===== config.mk =====
export PLATFORM = asap7
export DESIGN_NAME = pc_sequencer
export DESIGN_NICKNAME = d
export VERILOG_FILES = /design/src/rtl/pc_sequencer.sv
export SDC_FILE = /design/constraint.sdc
export NUM_CORES = 1
export LEC_CHECK = 0
export BUFFER_PORTS_ARGS = -buffer_cell BUFx2_ASAP7_75t_R
export CORE_ASPECT_RATIO = 0.9
export CORE_MARGIN = 1
export CORE_UTILIZATION = 55
export CORNER = BC
export CTS_CLUSTER_DIAMETER = 40
export DETAILED_ROUTE_END_ITERATION = 8
export PLACE_DENSITY = 0.78
export RECOVER_POWER = 25
export SYNTH_ARGS = -nofsm -noshare
export SYNTH_HDL_FRONTEND = slang
export SYNTH_SLANG_ARGS = --single-unit

===== constraint.sdc =====
# times in ps, capacitances in fF
create_clock -name clock -period 260 [get_ports clock]
set_clock_uncertainty 20 [all_clocks]
set_input_delay 13 -clock clock [delete_from_list [all_inputs] [get_ports clock]]
set_output_delay 13 -clock clock [all_outputs]
set_load 1 [all_outputs]

===== src/rtl/pc_sequencer.sv =====
// PC sequencer: IDLE/FETCH/EXEC/HALT control with fetch timeout and branch redirect.
// Optional taken-branch counter port enabled by defining BRANCH_COUNT_EN.
module pc_sequencer #(
  parameter logic [31:0] RESET_PC = 32'h0000_0000,
  parameter int          MAX_WAIT = 15
) (
  input  logic        clock,
  input  logic        reset,
  input  logic        fetch_ready,
  input  logic        stall,
  input  logic        branch,
  input  logic        zero,
  input  logic [31:0] branch_target,
  output logic [31:0] pc,
  output logic        fetch_req,
  output logic        instr_valid,
  output logic        flush,
  output logic        fetch_timeout,
`ifdef BRANCH_COUNT_EN
  output logic [15:0] branch_count,
`endif
  output logic [1:0]  state
);

  typedef enum logic [1:0] {
    IDLE  = 2'd0,
    FETCH = 2'd1,
    EXEC  = 2'd2,
    HALT  = 2'd3
  } state_t;

  localparam logic [7:0] LAST = 8'(MAX_WAIT - 1);

  state_t      st, st_n;
  logic [31:0] pc_n;
  logic [7:0]  wait_cnt, wait_n;
  logic        tmo_n, iv_n, flush_n, taken;

  assign state     = st;
  assign fetch_req = (st == FETCH);

  always_comb begin
    st_n    = st;
    pc_n    = pc;
    wait_n  = wait_cnt;
    tmo_n   = fetch_timeout;
    iv_n    = 1'b0;
    flush_n = 1'b0;
    taken   = 1'b0;
    unique case (1'b1)
      (st == IDLE): begin
        st_n   = FETCH;
        wait_n = 8'd0;
      end
      (st == FETCH): begin
        // A ready instruction beats a timeout in the same cycle
        if (fetch_ready) begin
          st_n = EXEC;
          iv_n = 1'b1;
        end else if (wait_cnt == LAST) begin
          st_n  = HALT;
          tmo_n = 1'b1;
        end else begin
          wait_n = wait_cnt + 8'd1;
        end
      end
      (st == EXEC): begin
        if (!stall) begin
          st_n   = FETCH;
          wait_n = 8'd0;
          if (branch && zero) begin
            pc_n    = {branch_target[31:2], 2'b00};
            flush_n = 1'b1;
            taken   = 1'b1;
          end else begin
            pc_n = pc + 32'd4;
          end
        end
      end
      (st == HALT): begin
        st_n = HALT;
      end
    endcase
  end

  always_ff @(posedge clock) begin
    if (reset) begin
      st            <= IDLE;
      pc            <= RESET_PC;
      wait_cnt      <= 8'd0;
      fetch_timeout <= 1'b0;
      instr_valid   <= 1'b0;
      flush         <= 1'b0;
    end else begin
      st            <= st_n;
      pc            <= pc_n;
      wait_cnt      <= wait_n;
      fetch_timeout <= tmo_n;
      instr_valid   <= iv_n;
      flush         <= flush_n;
    end
  end

`ifdef BRANCH_COUNT_EN
  always_ff @(posedge clock) begin
    if (reset)
      branch_count <= 16'd0;
    else if (taken && branch_count != 16'hFFFF)
      branch_count <= branch_count + 16'd1;
  end
`else
  logic unused_taken;
  assign unused_taken = taken;
`endif

endmodule


==> summary.md, run 1 <==
| Metric | Value |
|---|---|
| Number of port buffers | `71` |
| Period Utilization, post-route | `98.47%` |
| Critical Path RT | `275 ps` |
| Outcome | `finished, final reports clean` |
| Leak | `35.21 nW` |
| Net switching power | `0.1461 mW` |
| Final hold violations | `0` |
| Clock-pin slew on the worst setup and hold paths | `32 ps` |
| Full die area | `113.2 sq um` |
| Final instance area | `54.78 sq um` |
| Fin util | `74.54%` |
| RSZ-0062 raised after global routing | `no` |
| Final setup TNS | `0 ps` |
| Final Non-Filler Cells | `574` |
| Proportion of layout cells with a drive suffix above 1 | `46.89%` |
| CTS Buf Count | `5` |
| Nets | `551` |
| Slew Limit Fails | `0` |
| Internal power | `0.3776 mW` |
| Fmax | `3.906 GHz` |
| Slew margin rel. | `72.12%` |
| Uppermost layer routed | `M6` |
| Global route overflow | `0` |
| Global-route wire length before repair | `1629 um` |
| Final ANT Viol Nets | `0` |
| GP Congestion | `0.5209` |
| Distinct cell type count after synthesis | `32` |
| H-tree depth | `2` |
| Combinational share of power | `21.4%` |
| # DRC | `0` |
| M3 WL | `485 um` |
| Clk network pwr share | `28.7%` |
| Setup CP Type | `reg -> reg` |
| Initial DRC Count | `91` |
| Via Count | `3,939` |
| Largest net degree at the start of global routing | `30` |
| Placed cell area | `47.59 sq um` |
| Clock Latency Late Sink | `42 ps` |
| Final setup violation count | `0` |
| Post-Synthesis Cells | `355` |
| Gr usage total | `10.95%` |
| Root buf cell | `BUFx2` |
| PD cells | `9562 mW/mm^2` |
| Syn Area/Cell | `0.1156 sq um` |
| WL M2 | `363 um` |
| Worst Setup End Kind | `flop` |
| Post-CTS Setup Bufs | `0` |
| Number of global-route vias before repair | `3,798` |
| DR vias/cell | `6.862` |
| Syn. warnings | `1` |
| CP startpoint kind | `flop` |
| Ports | `76` |
| Area Growth Syn to Fin | `33.51%` |
| Core Rows | `30` |
| Seq pwr share | `49.9%` |
| # diodes | `0` |
| Post-Syn Area | `41.03 sq um` |
| First-pass DRT Iterations | `4` |
| CTS resizes | `0` |
| Register bit total from synthesis | `43` |
| Worst path arrival time | `271 ps` |
| Wire per inst | `1.737 um` |
| Core Area | `73.48 sq um` |
| Max-cap violations | `0` |
| CTS tree | `built` |
| Hold/Removal Path Class | `in -> reg` |
| M4 Wirelength | `113 um` |
| Placed Instances | `478` |
| Fillers | `383` |
| Fin crit period | `256.0 ps` |
| Critical Path Fanout Max | `10` |
| Clock tree buffer depth | `2` |
| Starting Density | `55.83%` |
| Slew of the pin with the lowest slew margin | `89.21 ps` |
| Worst vdd ir | `3125 uV` |
| Sequential area share after synthesis | `30.56%` |
| Die Wd | `11.10 um` |
| DP HPWL | `696.4 um` |
| Switching Fraction | `27.90%` |
| Drt total wl | `997 um` |
| TritonCTS sink count | `43` |
| Chip height | `10.19 um` |
| Hold buffer count at cts | `85` |
-- per-layer routing --
metal	track usage, %	up-vias
M1	-	1575
M2	23.43	2050
M3	22.78	264
M4	3.505	48
M5	3.262	2
M6	0	0
M7	0	-
-- power by group through the flow --
stage	registers, mW	logic, mW	clock network (mW)
after CTS	0.261	0.110	0.152
after floorplan	0.270	0.0595	0
after detailed placement	0.271	0.0846	0
final	0.261	0.112	0.151
after global placement	0.271	0.0840	0
after global routing	0.262	0.117	0.157
-- state kept, by name (all words and copies together) (netlist names) --
name           flops
pc                30
wait_cnt           8
state              2
fetch_timeout      1
flush              1
instr_valid        1
-- path summary, 6_finish.rpt --
kind              depth (start not counted)  slack [ps]           startpoint             endpoint
setup / recovery                          7           4   pc[2]$_SDFFE_PP0P_  pc[29]$_SDFFE_PP0P_
hold / removal                            6           2    branch_target[13]  pc[13]$_SDFFE_PP0P_
hold reg to reg                           1          25  pc[26]$_SDFFE_PP0P_  pc[26]$_SDFFE_PP0P_
setup reg to reg                          7           4   pc[2]$_SDFFE_PP0P_  pc[29]$_SDFFE_PP0P_
-- synth_stat cells --
library cell  number  area (sq um)
OR5x1              7        0.8165
OR4x2              3        0.3499
AO22x1             3        0.3937
DFFHQNx1          43         12.54
AND2x2            16         1.400
AO221x1            4        0.5832
BUFx2             22         1.604
AND3x1            12         1.050
OR2x2              9        0.7873
AO21x1            38         3.324
AOI211x1           2        0.3499
AND4x2             2        0.2333
OR3x2              1        0.1021
TIELOx1            1       0.04374
OA21x2            17         1.735
OR4x1             18         1.837
OA211x2            6        0.6998
AND4x1             5        0.5103
NOR2x1            11        0.9623
OAI22x1            4        0.5832
OR3x4              2        0.2624
NOR3x1             2        0.3208
OAI21x1           10         1.166
AOI21x1           11         1.283
AOI221x1           4        0.8165
NAND2x1           18         1.575
NAND3x1            1        0.1604
XNOR2x2            2        0.3208
AO32x1             8        0.9331
OR3x1             22         1.925
BUFx3              3        0.2624
INVx1             48         2.100
-- final cells by class --
| type | count | area (sq um) | share of cell area, % |
|---|---|---|---|
| Timing Repair Buffer | 175 | 13.03 | 23.80 |
| Clock inverter | 1 | 0.07290 | 0.1331 |
| Clock buffer | 7 | 0.7144 | 1.304 |
| Sequential cell | 43 | 12.54 | 22.89 |
| Tie cell | 2 | 0.08748 | 0.1597 |
| Multi-Input combinational cell | 238 | 24.48 | 44.69 |
| Inverter | 48 | 2.100 | 3.833 |
| Tap cell | 60 | 1.750 | 3.194 |
-- worst max-delay path: stages (launching register included) --
cell and delay (ps):
DFFHQNx1 51, OR4x1 38, OR4x2 46, NOR2x1 19, AO221x1 20, BUFx2 13
AND4x2 24, BUFx2 14
-- cells in the final DEF (no fill, tap or decap), types with 2 or more instances in the layout --
| cell type | count |
|---|---|
| AOI21x1 | 11 |
| AND4x1 | 5 |
| OR4x1 | 18 |
| OR3x1 | 22 |
| OR3x4 | 2 |
| TIELOx1 | 2 |
| NOR2x1 | 11 |
| AND4x2 | 2 |
| NAND2x1 | 18 |
| AND3x1 | 12 |
| OR5x1 | 7 |
| AOI211x1 | 2 |
| AND2x2 | 16 |
| OAI21x1 | 10 |
| BUFx2 | 165 |
| OA211x2 | 6 |
| BUFx3 | 14 |
| OAI22x1 | 4 |
| XNOR2x2 | 2 |
| AO221x1 | 4 |
| INVx1 | 48 |
| DFFHQNx1 | 43 |
| AO22x1 | 3 |
| NOR3x1 | 2 |
| AOI221x1 | 4 |
| OR4x2 | 3 |
| AO21x1 | 38 |
| OR2x2 | 9 |
| AO32x1 | 8 |
| OA21x2 | 17 |
-- per-stage QoR --
step	power [mW]	hold WS [ps]	worst slack (ps)
floorplan	0.3299	-10.32	24.62
global placement	0.3551	8.256	27.03
detailed placement	0.3557	8.997	26.33
CTS	0.5231	0.0006592	10.14
global route	0.5356	0.9298	0.5672
finish	0.5238	1.623	3.966
-- cells by family after synthesis --
| group | Yosys count | synth area share, % |
|---|---|---|
| buf+inv | 73 | 9.666 |
| compound gates | 107 | 28.93 |
| xor+xnor | 2 | 0.7818 |
| simple gates | 129 | 29.96 |
| other cells | 1 | 0.1066 |
| flops | 43 | 30.56 |
Power figures use the tool's default switching activity.
==> run 2, diff against run 1 <==
==> constraint.sdc (replaced) <==
# times in ps, capacitances in fF
create_clock -name clock -period 275 [get_ports clock]
set_clock_uncertainty 20 [all_clocks]
set_input_delay 13.75 -clock clock [delete_from_list [all_inputs] [get_ports clock]]
set_output_delay 13.75 -clock clock [all_outputs]
set_load 1 [all_outputs]
==> run 2 against run 1 <==
Net effect:
- the run now ends with negative hold slack unresolved
- flip-flop and latch count unchanged
- register-to-register slack improved by 9 ps
- via count down 1.7%
- routed wire length down 2.3%
- critical path depth down 1
- sequential power down 5%
- clock power shrank 17%
- total power fell by 9.2%
- die area did not move
- combinational power decreased by 8%
- final area fell by 2.0%
==> summary.md, run 2 (same netlist as run 1, synthesis figures left out) <==
| Metric | Value |
|---|---|
| Outcome | `finished, violations left` |
| Violated checks | `negative hold slack` |
| Worst path arrival time | `285 ps (+15 ps)` |
| # DRC | `0 (unchanged)` |
| CP startpoint kind | `flop` |
| RSZ-0062 raised after global routing | `no` |
| Die Wd | `11.10 um (unchanged)` |
| Commonest non-fill, non-tap cell in the layout | `BUFx2` |
| Chip height | `10.19 um (unchanged)` |
| Max reg flops | `30 (unchanged)` |
| Final instance area | `53.68 sq um (-2.0%)` |
| Fillers | `404 (+5.5%)` |
| Slew of the pin with the lowest slew margin | `90.80 ps (+1.591 ps)` |
| CP most frequent cell | `OR5x1` |
| Via Count | `3,873 (-1.7%)` |
| Hold/Removal Path Class | `in -> reg` |
| Leak | `34.00 nW (-3.4%)` |
| Min Hold Slack | `-0.3677 ps (-1.991 ps)` |
| PD cells | `8859 mW/mm^2 (-7.3%)` |
| Register Area | `12.54 sq um (unchanged)` |
| Area Growth Syn to Fin | `30.85%` |
| Worst vdd ir | `2951 uV (-5.6%)` |
| Clock Latency Late Sink | `42 ps (about the same)` |
| Number of port buffers | `71 (unchanged)` |
| CTS resizes | `0 (unchanged)` |
| Final setup violation count | `0 (unchanged)` |
| Global route overflow | `0 (unchanged)` |
| Core Rows | `30 (unchanged)` |
| Period Utilization, post-route | `95.23% (-3.2 points)` |
| DP HPWL | `683.9 um (-1.8%)` |
| Proportion of layout cells with a drive suffix above 1 | `45.40% (-1.5 points)` |
| Final ANT Viol Nets | `0 (unchanged)` |
| Global-route wire length before repair | `1612 um (-1.0%)` |
| Placed Instances | `472 (-1.3%)` |
| Final setup TNS | `0 ps (unchanged)` |
| CTS tree | `built` |
| # diodes | `0 (unchanged)` |
| FF-to-FF setup slack | `13 ps (+9 ps)` |
| Clock tree buffer depth | `2 (unchanged)` |
| Fmax | `3.818 GHz (-2.2%)` |
| Critical Path Fanout Max | `7 (-3)` |
| Critical Path RT | `298 ps (+24 ps)` |
| Setup CP Type | `reg -> reg` |
| Ports | `76 (unchanged)` |
| Post-CTS Setup Bufs | `0 (unchanged)` |
| Fin crit period | `261.9 ps (+5.854 ps)` |
| Reg2reg start | `pc[9]$_SDFFE_PP0P_` |
| Hold path depth | `6 (unchanged)` |
| Max-cap violations | `0 (unchanged)` |
| Crit path buf inv count | `1 (-1)` |
| Wire per inst | `1.739 um (+0.14%)` |
| First-pass DRT Iterations | `4 (unchanged)` |
| Final hold violations | `1 (+1)` |
| Clock-pin slew on the worst setup and hold paths | `30 ps (-2 ps)` |
| Hold Crit Start | `branch_target[8]` |
| Nets | `537 (-2.5%)` |
| Root buf cell | `BUFx2` |
| Area occupied by multi-input gates | `24.48 sq um (unchanged)` |
| Most frequent cells in the layout | `157 x BUFx2, 48 x INVx1, 43 x DFFHQNx1, 38 x AO21x1, 22 x OR3x1` |
| Crit Reg-Reg Endpoint | `pc[29]$_SDFFE_PP0P_` |
| TritonCTS sink count | `43 (unchanged)` |
| Largest net degree at the start of global routing | `28 (-6.7%)` |
| Hold path endpoint | `pc[8]$_SDFFE_PP0P_` |
| Final Non-Filler Cells | `560 (-2.4%)` |
| Core Area | `73.48 sq um (unchanged)` |
| Placed cell area | `47.18 sq um (-0.86%)` |
| Slew margin rel. | `71.62% (-0.50 points)` |
| R2R depth | `6 (-1)` |
| Full die area | `113.2 sq um (unchanged)` |
| Slew Limit Fails | `0 (unchanged)` |
| Max incr delay on CP | `52 ps (about the same)` |
| H-tree depth | `2 (unchanged)` |
| DR vias/cell | `6.916 (+0.78%)` |
| CTS Buf Count | `5 (unchanged)` |
| Initial DRC Count | `119 (+31%)` |
| CP max-delay cell | `OR5x1` |
| GP Congestion | `0.5122 (-1.7%)` |
| CP top delay family | `simple AND/OR/NAND/NOR gates` |
| Worst-path cell chain | `OR4x2 > OR5x1 > OR4x1 > OR5x1 > AND4x2 > BUFx2` |
| Largest reg by FF count | `pc` |
| Gr usage total | `10.87% (-0.074 points)` |
| Worst Setup End Kind | `flop` |
| Number of global-route vias before repair | `3,653 (-3.8%)` |
| Starting Density | `55.83% (unchanged)` |
| Drt total wl | `974 um (-2.3%)` |
[run 2: worst max path at each step]
stage | from | endpoint | slack, ps | cells past startpoint
floorplan | pc[9]$_SDFFE_PP0P_ | pc[23]$_SDFFE_PP0P_ | 40 | 6
global placement | pc[9]$_SDFFE_PP0P_ | pc[23]$_SDFFE_PP0P_ | 30 | 5
detailed placement | pc[9]$_SDFFE_PP0P_ | pc[23]$_SDFFE_PP0P_ | 28 | 5
CTS | pc[9]$_SDFFE_PP0P_ | pc[29]$_SDFFE_PP0P_ | 16 | 6
global route | pc[9]$_SDFFE_PP0P_ | pc[29]$_SDFFE_PP0P_ | 10 | 6
finish | pc[9]$_SDFFE_PP0P_ | pc[29]$_SDFFE_PP0P_ | 13 | 6
[run 2: layout make-up]
type	count	share of cell area [%]
clock buffer	8	1.249
tie	2	0.1630
multi-input combinational	238	45.60
sequential	43	23.36
timing repair buffer	161	22.46
inverter	48	3.911
tap	60	3.259
[run 2: power breakdown]
part	internal [mW]	switching, mW	total (mW)
Sequential	0.241	0.00623	0.247
Combinational	0.0539	0.0492	0.103
Clock	0.0467	0.0784	0.125
[run 2: timing repair]
action	4_1_cts	5_1_grt
setup endpoints to repair	0	0
hold buffers	80	0
hold endpoints to repair	36	0
[run 2: worst min-delay path, delay by kind of cell]
kind,cells,cell delay [ps]
AOI/OAI and AO/OA,2,19
buffers and inverters,3,28
and+or+nand+nor,1,13
[run 2: stage by stage]
stage | util [%] | power, mW | worst slack, ps
6_report | 73.06 | 0.4756 | 13.11
3_3_place_gp | 64.21 | 0.3360 | 29.74
3_5_place_dp | 64.21 | 0.3364 | 27.67
2_1_floorplan | - | 0.3119 | 39.62
5_1_grt | 73.06 | 0.4877 | 10.28
4_1_cts | 73.06 | 0.4745 | 16.41
[run 2: routing by layer]
layer	vias to the layer above	wire [um]	track usage, %
M5	0	30	2.533
M6	0	0	0
M3	258	475	22.52
M1	1547	-	-
M4	44	112	3.720
M7	-	0	0
M2	2024	356	23.79
==> run 3, diff against run 2 <==
--- a/config.mk
+++ b/config.mk
@@ -8,11 +8,12 @@
 export BUFFER_PORTS_ARGS = -buffer_cell BUFx2_ASAP7_75t_R
 export CORE_ASPECT_RATIO = 0.9
 export CORE_MARGIN = 1
-export CORE_UTILIZATION = 55
+export CORE_UTILIZATION = 56
 export CORNER = BC
+export CTS_BUF_LIST = BUFx4_ASAP7_75t_R BUFx8_ASAP7_75t_R
 export CTS_CLUSTER_DIAMETER = 40
 export DETAILED_ROUTE_END_ITERATION = 8
-export PLACE_DENSITY = 0.78
+export PLACE_DENSITY = 0.79
 export RECOVER_POWER = 25
 export SYNTH_ARGS = -nofsm -noshare
 export SYNTH_HDL_FRONTEND = slang
==> run 3 against run 2 <==
Net effect:
- the run now ends clean
- combinational power is essentially flat
- largest power group unchanged
- hold slack gained 0.68 ps
- fmax is 1.3% higher
- non-clock buffer count increased by 4
- critical path type unchanged
- first-iteration DRC count decreased by 7.6%
- flip-flop and latch count stayed put
- final area is 0.30% higher
==> summary.md, run 3 (same netlist as run 1, synthesis figures left out) <==
| Metric | Value |
|---|---|
| Fin util | `76.71% (+3.7 points)` |
| Hold path depth | `5 (-1)` |
| Final worst slack | `16.53 ps (+3.422 ps)` |
| GP Congestion | `0.5287 (+3.2%)` |
| Fin crit period | `258.5 ps (-3.422 ps)` |
| Die Wd | `11.02 um (-0.74%)` |
| Slew of the pin with the lowest slew margin | `73.23 ps (-17.57 ps)` |
| CP startpoint kind | `flop` |
| Final setup TNS | `0 ps (unchanged)` |
| CTS tree | `built` |
| Reg2reg start | `pc[20]$_SDFFE_PP0P_` |
| Number of global-route vias before repair | `3,702 (+1.3%)` |
| First-pass DRT Iterations | `4 (unchanged)` |
| CTS Buf Count | `5 (unchanged)` |
| Starting Density | `58.45% (+2.6 points)` |
| Fmax | `3.869 GHz (+1.3%)` |
| DP HPWL | `697.6 um (+2.0%)` |
| Leak | `34.00 nW (about the same)` |
| Placement Setup Slack | `38.98 ps (+11.31 ps)` |
| Worst vdd ir | `2404 uV (-19%)` |
| FF-to-FF setup slack | `17 ps (+3 ps)` |
| DR vias/cell | `6.920 (about the same)` |
| Clock-pin slew on the worst setup and hold paths | `20 ps (-10 ps)` |
| Largest reg by FF count | `pc` |
| Outcome | `finished, final reports clean` |
| Max incr delay on CP | `55 ps (+3 ps)` |
| Max-cap violations | `0 (unchanged)` |
| Critical Path Fanout Max | `7 (unchanged)` |
| Nets | `541 (+0.74%)` |
| Placed cell area | `47.04 sq um (-0.31%)` |
| Worst Setup End Kind | `flop` |
| CP most frequent cell | `BUFx2` |
| Chip height | `10.12 um (-0.73%)` |
| # DRC | `0 (unchanged)` |
| Final hold violations | `0 (-1)` |
| H-tree depth | `2 (unchanged)` |
| Area Growth Syn to Fin | `31.24%` |
| Worst path arrival time | `275 ps (-10 ps)` |
| Drt total wl | `999 um (+2.6%)` |
| Fillers | `383 (-5.2%)` |
| Largest net degree at the start of global routing | `30 (+7.1%)` |
| Hold path endpoint | `pc[3]$_SDFFE_PP0P_` |
| RSZ-0062 raised after global routing | `no` |
| TritonCTS sink count | `43 (unchanged)` |
| Wire per inst | `1.778 um (+2.2%)` |
| Number of port buffers | `71 (unchanged)` |
| Commonest non-fill, non-tap cell in the layout | `BUFx2` |
| Worst path depth | `7 (+1)` |
| Period Utilization, post-route | `93.99% (-1.2 points)` |
| # diodes | `0 (unchanged)` |
| Clock tree buffer depth | `2 (unchanged)` |
| Global route overflow | `0 (unchanged)` |
| Setup CP Type | `reg -> reg` |
| Core Area | `70.19 sq um (-4.5%)` |
| Post-CTS Setup Bufs | `0 (unchanged)` |
| Final instance area | `53.84 sq um (+0.30%)` |
| Full die area | `111.5 sq um (-1.5%)` |
| Crit path buf inv count | `2 (+1)` |
| Ports | `76 (unchanged)` |
| Proportion of layout cells with a drive suffix above 1 | `45.83% (+0.43 points)` |
| PD cells | `9114 mW/mm^2 (+2.9%)` |
| Crit Reg-Reg Endpoint | `pc[29]$_SDFFE_PP0P_` |
| Slew margin rel. | `77.11% (+5.5 points)` |
| Hold Crit Start | `branch_target[3]` |
| R2R depth | `7 (+1)` |
| Hold/Removal Path Class | `in -> reg` |
| Final setup violation count | `0 (unchanged)` |
| Core Rows | `29 (-3.3%)` |
| Area occupied by multi-input gates | `24.48 sq um (unchanged)` |
| Worst-path cell chain | `OR5x1 > OR4x1 > NOR2x1 > AO221x1 > BUFx2 > AND4x2 > BUFx2` |
| Max reg flops | `30 (unchanged)` |
| Final ANT Viol Nets | `0 (unchanged)` |
| Root buf cell | `BUFx4` |
| Initial DRC Count | `110 (-7.6%)` |
| CP top delay family | `simple AND/OR/NAND/NOR gates` |
| CP max-delay cell | `DFFHQNx1` |
| Via Count | `3,889 (+0.41%)` |
| Global-route wire length before repair | `1652 um (+2.5%)` |
| Most frequent cells in the layout | `154 x BUFx2, 48 x INVx1, 43 x DFFHQNx1, 38 x AO21x1, 22 x OR3x1` |
| Slew Limit Fails | `0 (unchanged)` |
| Gr usage total | `11.28% (+0.41 points)` |
| Register Area | `12.54 sq um (unchanged)` |
| Critical Path RT | `291 ps (-7 ps)` |
| Min Hold Slack | `0.3096 ps (+0.6773 ps)` |
| Clock Latency Late Sink | `44 ps (+2 ps)` |
[run 3: cell types whose count changed in the layout (fill, tap and decap cells not counted), sizes merged]
cell,delta
INV,+2
BUF,+2
[run 3: what timing repair did]
action                    in CTS  in global routing
hold buffers                  83                  0
gates resized for setup        0                  0
hold endpoints to repair      37                  0
[run 3: tightest hold or removal path, cell delays in order]
cell    delay (ps)
BUFx2           10
BUFx2           12
AO21x1          14
AO22x1          14
AND2x2          13
[run 3: per-stage QoR]
stage	std cells	power, mW
global placement	471	0.3348
floorplan	356	0.3119
detailed placement	471	0.3355
finish	562	0.4907
CTS	562	0.4887
global route	562	0.5003
[run 3: final cells by class]
type,instances,share of cell area [%]
Multi-Input combinational cell,238,45.46
Sequential cell,43,23.29
Timing Repair Buffer,165,22.64
Inverter,48,3.899
Tap cell,58,3.141
Clock buffer,6,1.137
Clock inverter,2,0.2708
Tie cell,2,0.1625
[run 3: worst max path at each step]
| stage | end | startpoint | slack [ps] |
|---|---|---|---|
| floorplan | pc[23]$_SDFFE_PP0P_ | pc[9]$_SDFFE_PP0P_ | 40 |
| global placement | pc[15]$_SDFFE_PP0P_ | pc[9]$_SDFFE_PP0P_ | 41 |
| detailed placement | pc[15]$_SDFFE_PP0P_ | pc[9]$_SDFFE_PP0P_ | 39 |
| CTS | pc[29]$_SDFFE_PP0P_ | pc[20]$_SDFFE_PP0P_ | 20 |
| global route | pc[29]$_SDFFE_PP0P_ | pc[20]$_SDFFE_PP0P_ | 13 |
| finish | pc[29]$_SDFFE_PP0P_ | pc[20]$_SDFFE_PP0P_ | 17 |
[run 3: report_power, final]
group          internal (mW)  total (mW)  switching, mW
clock network         0.0559       0.140         0.0843
logic                 0.0537       0.102         0.0487
registers              0.241       0.248        0.00684
[run 3: routing by layer]
layer	GRT usage, %	up-vias	share of wire [%]	wire length [um]
M6	0	0	0	0
M5	3.108	0	3.2	32
M1	-	1555	-	-
M4	3.273	45	11	112
M2	24.38	2029	35	350
M7	0	-	0	0
M3	23.76	260	50	504
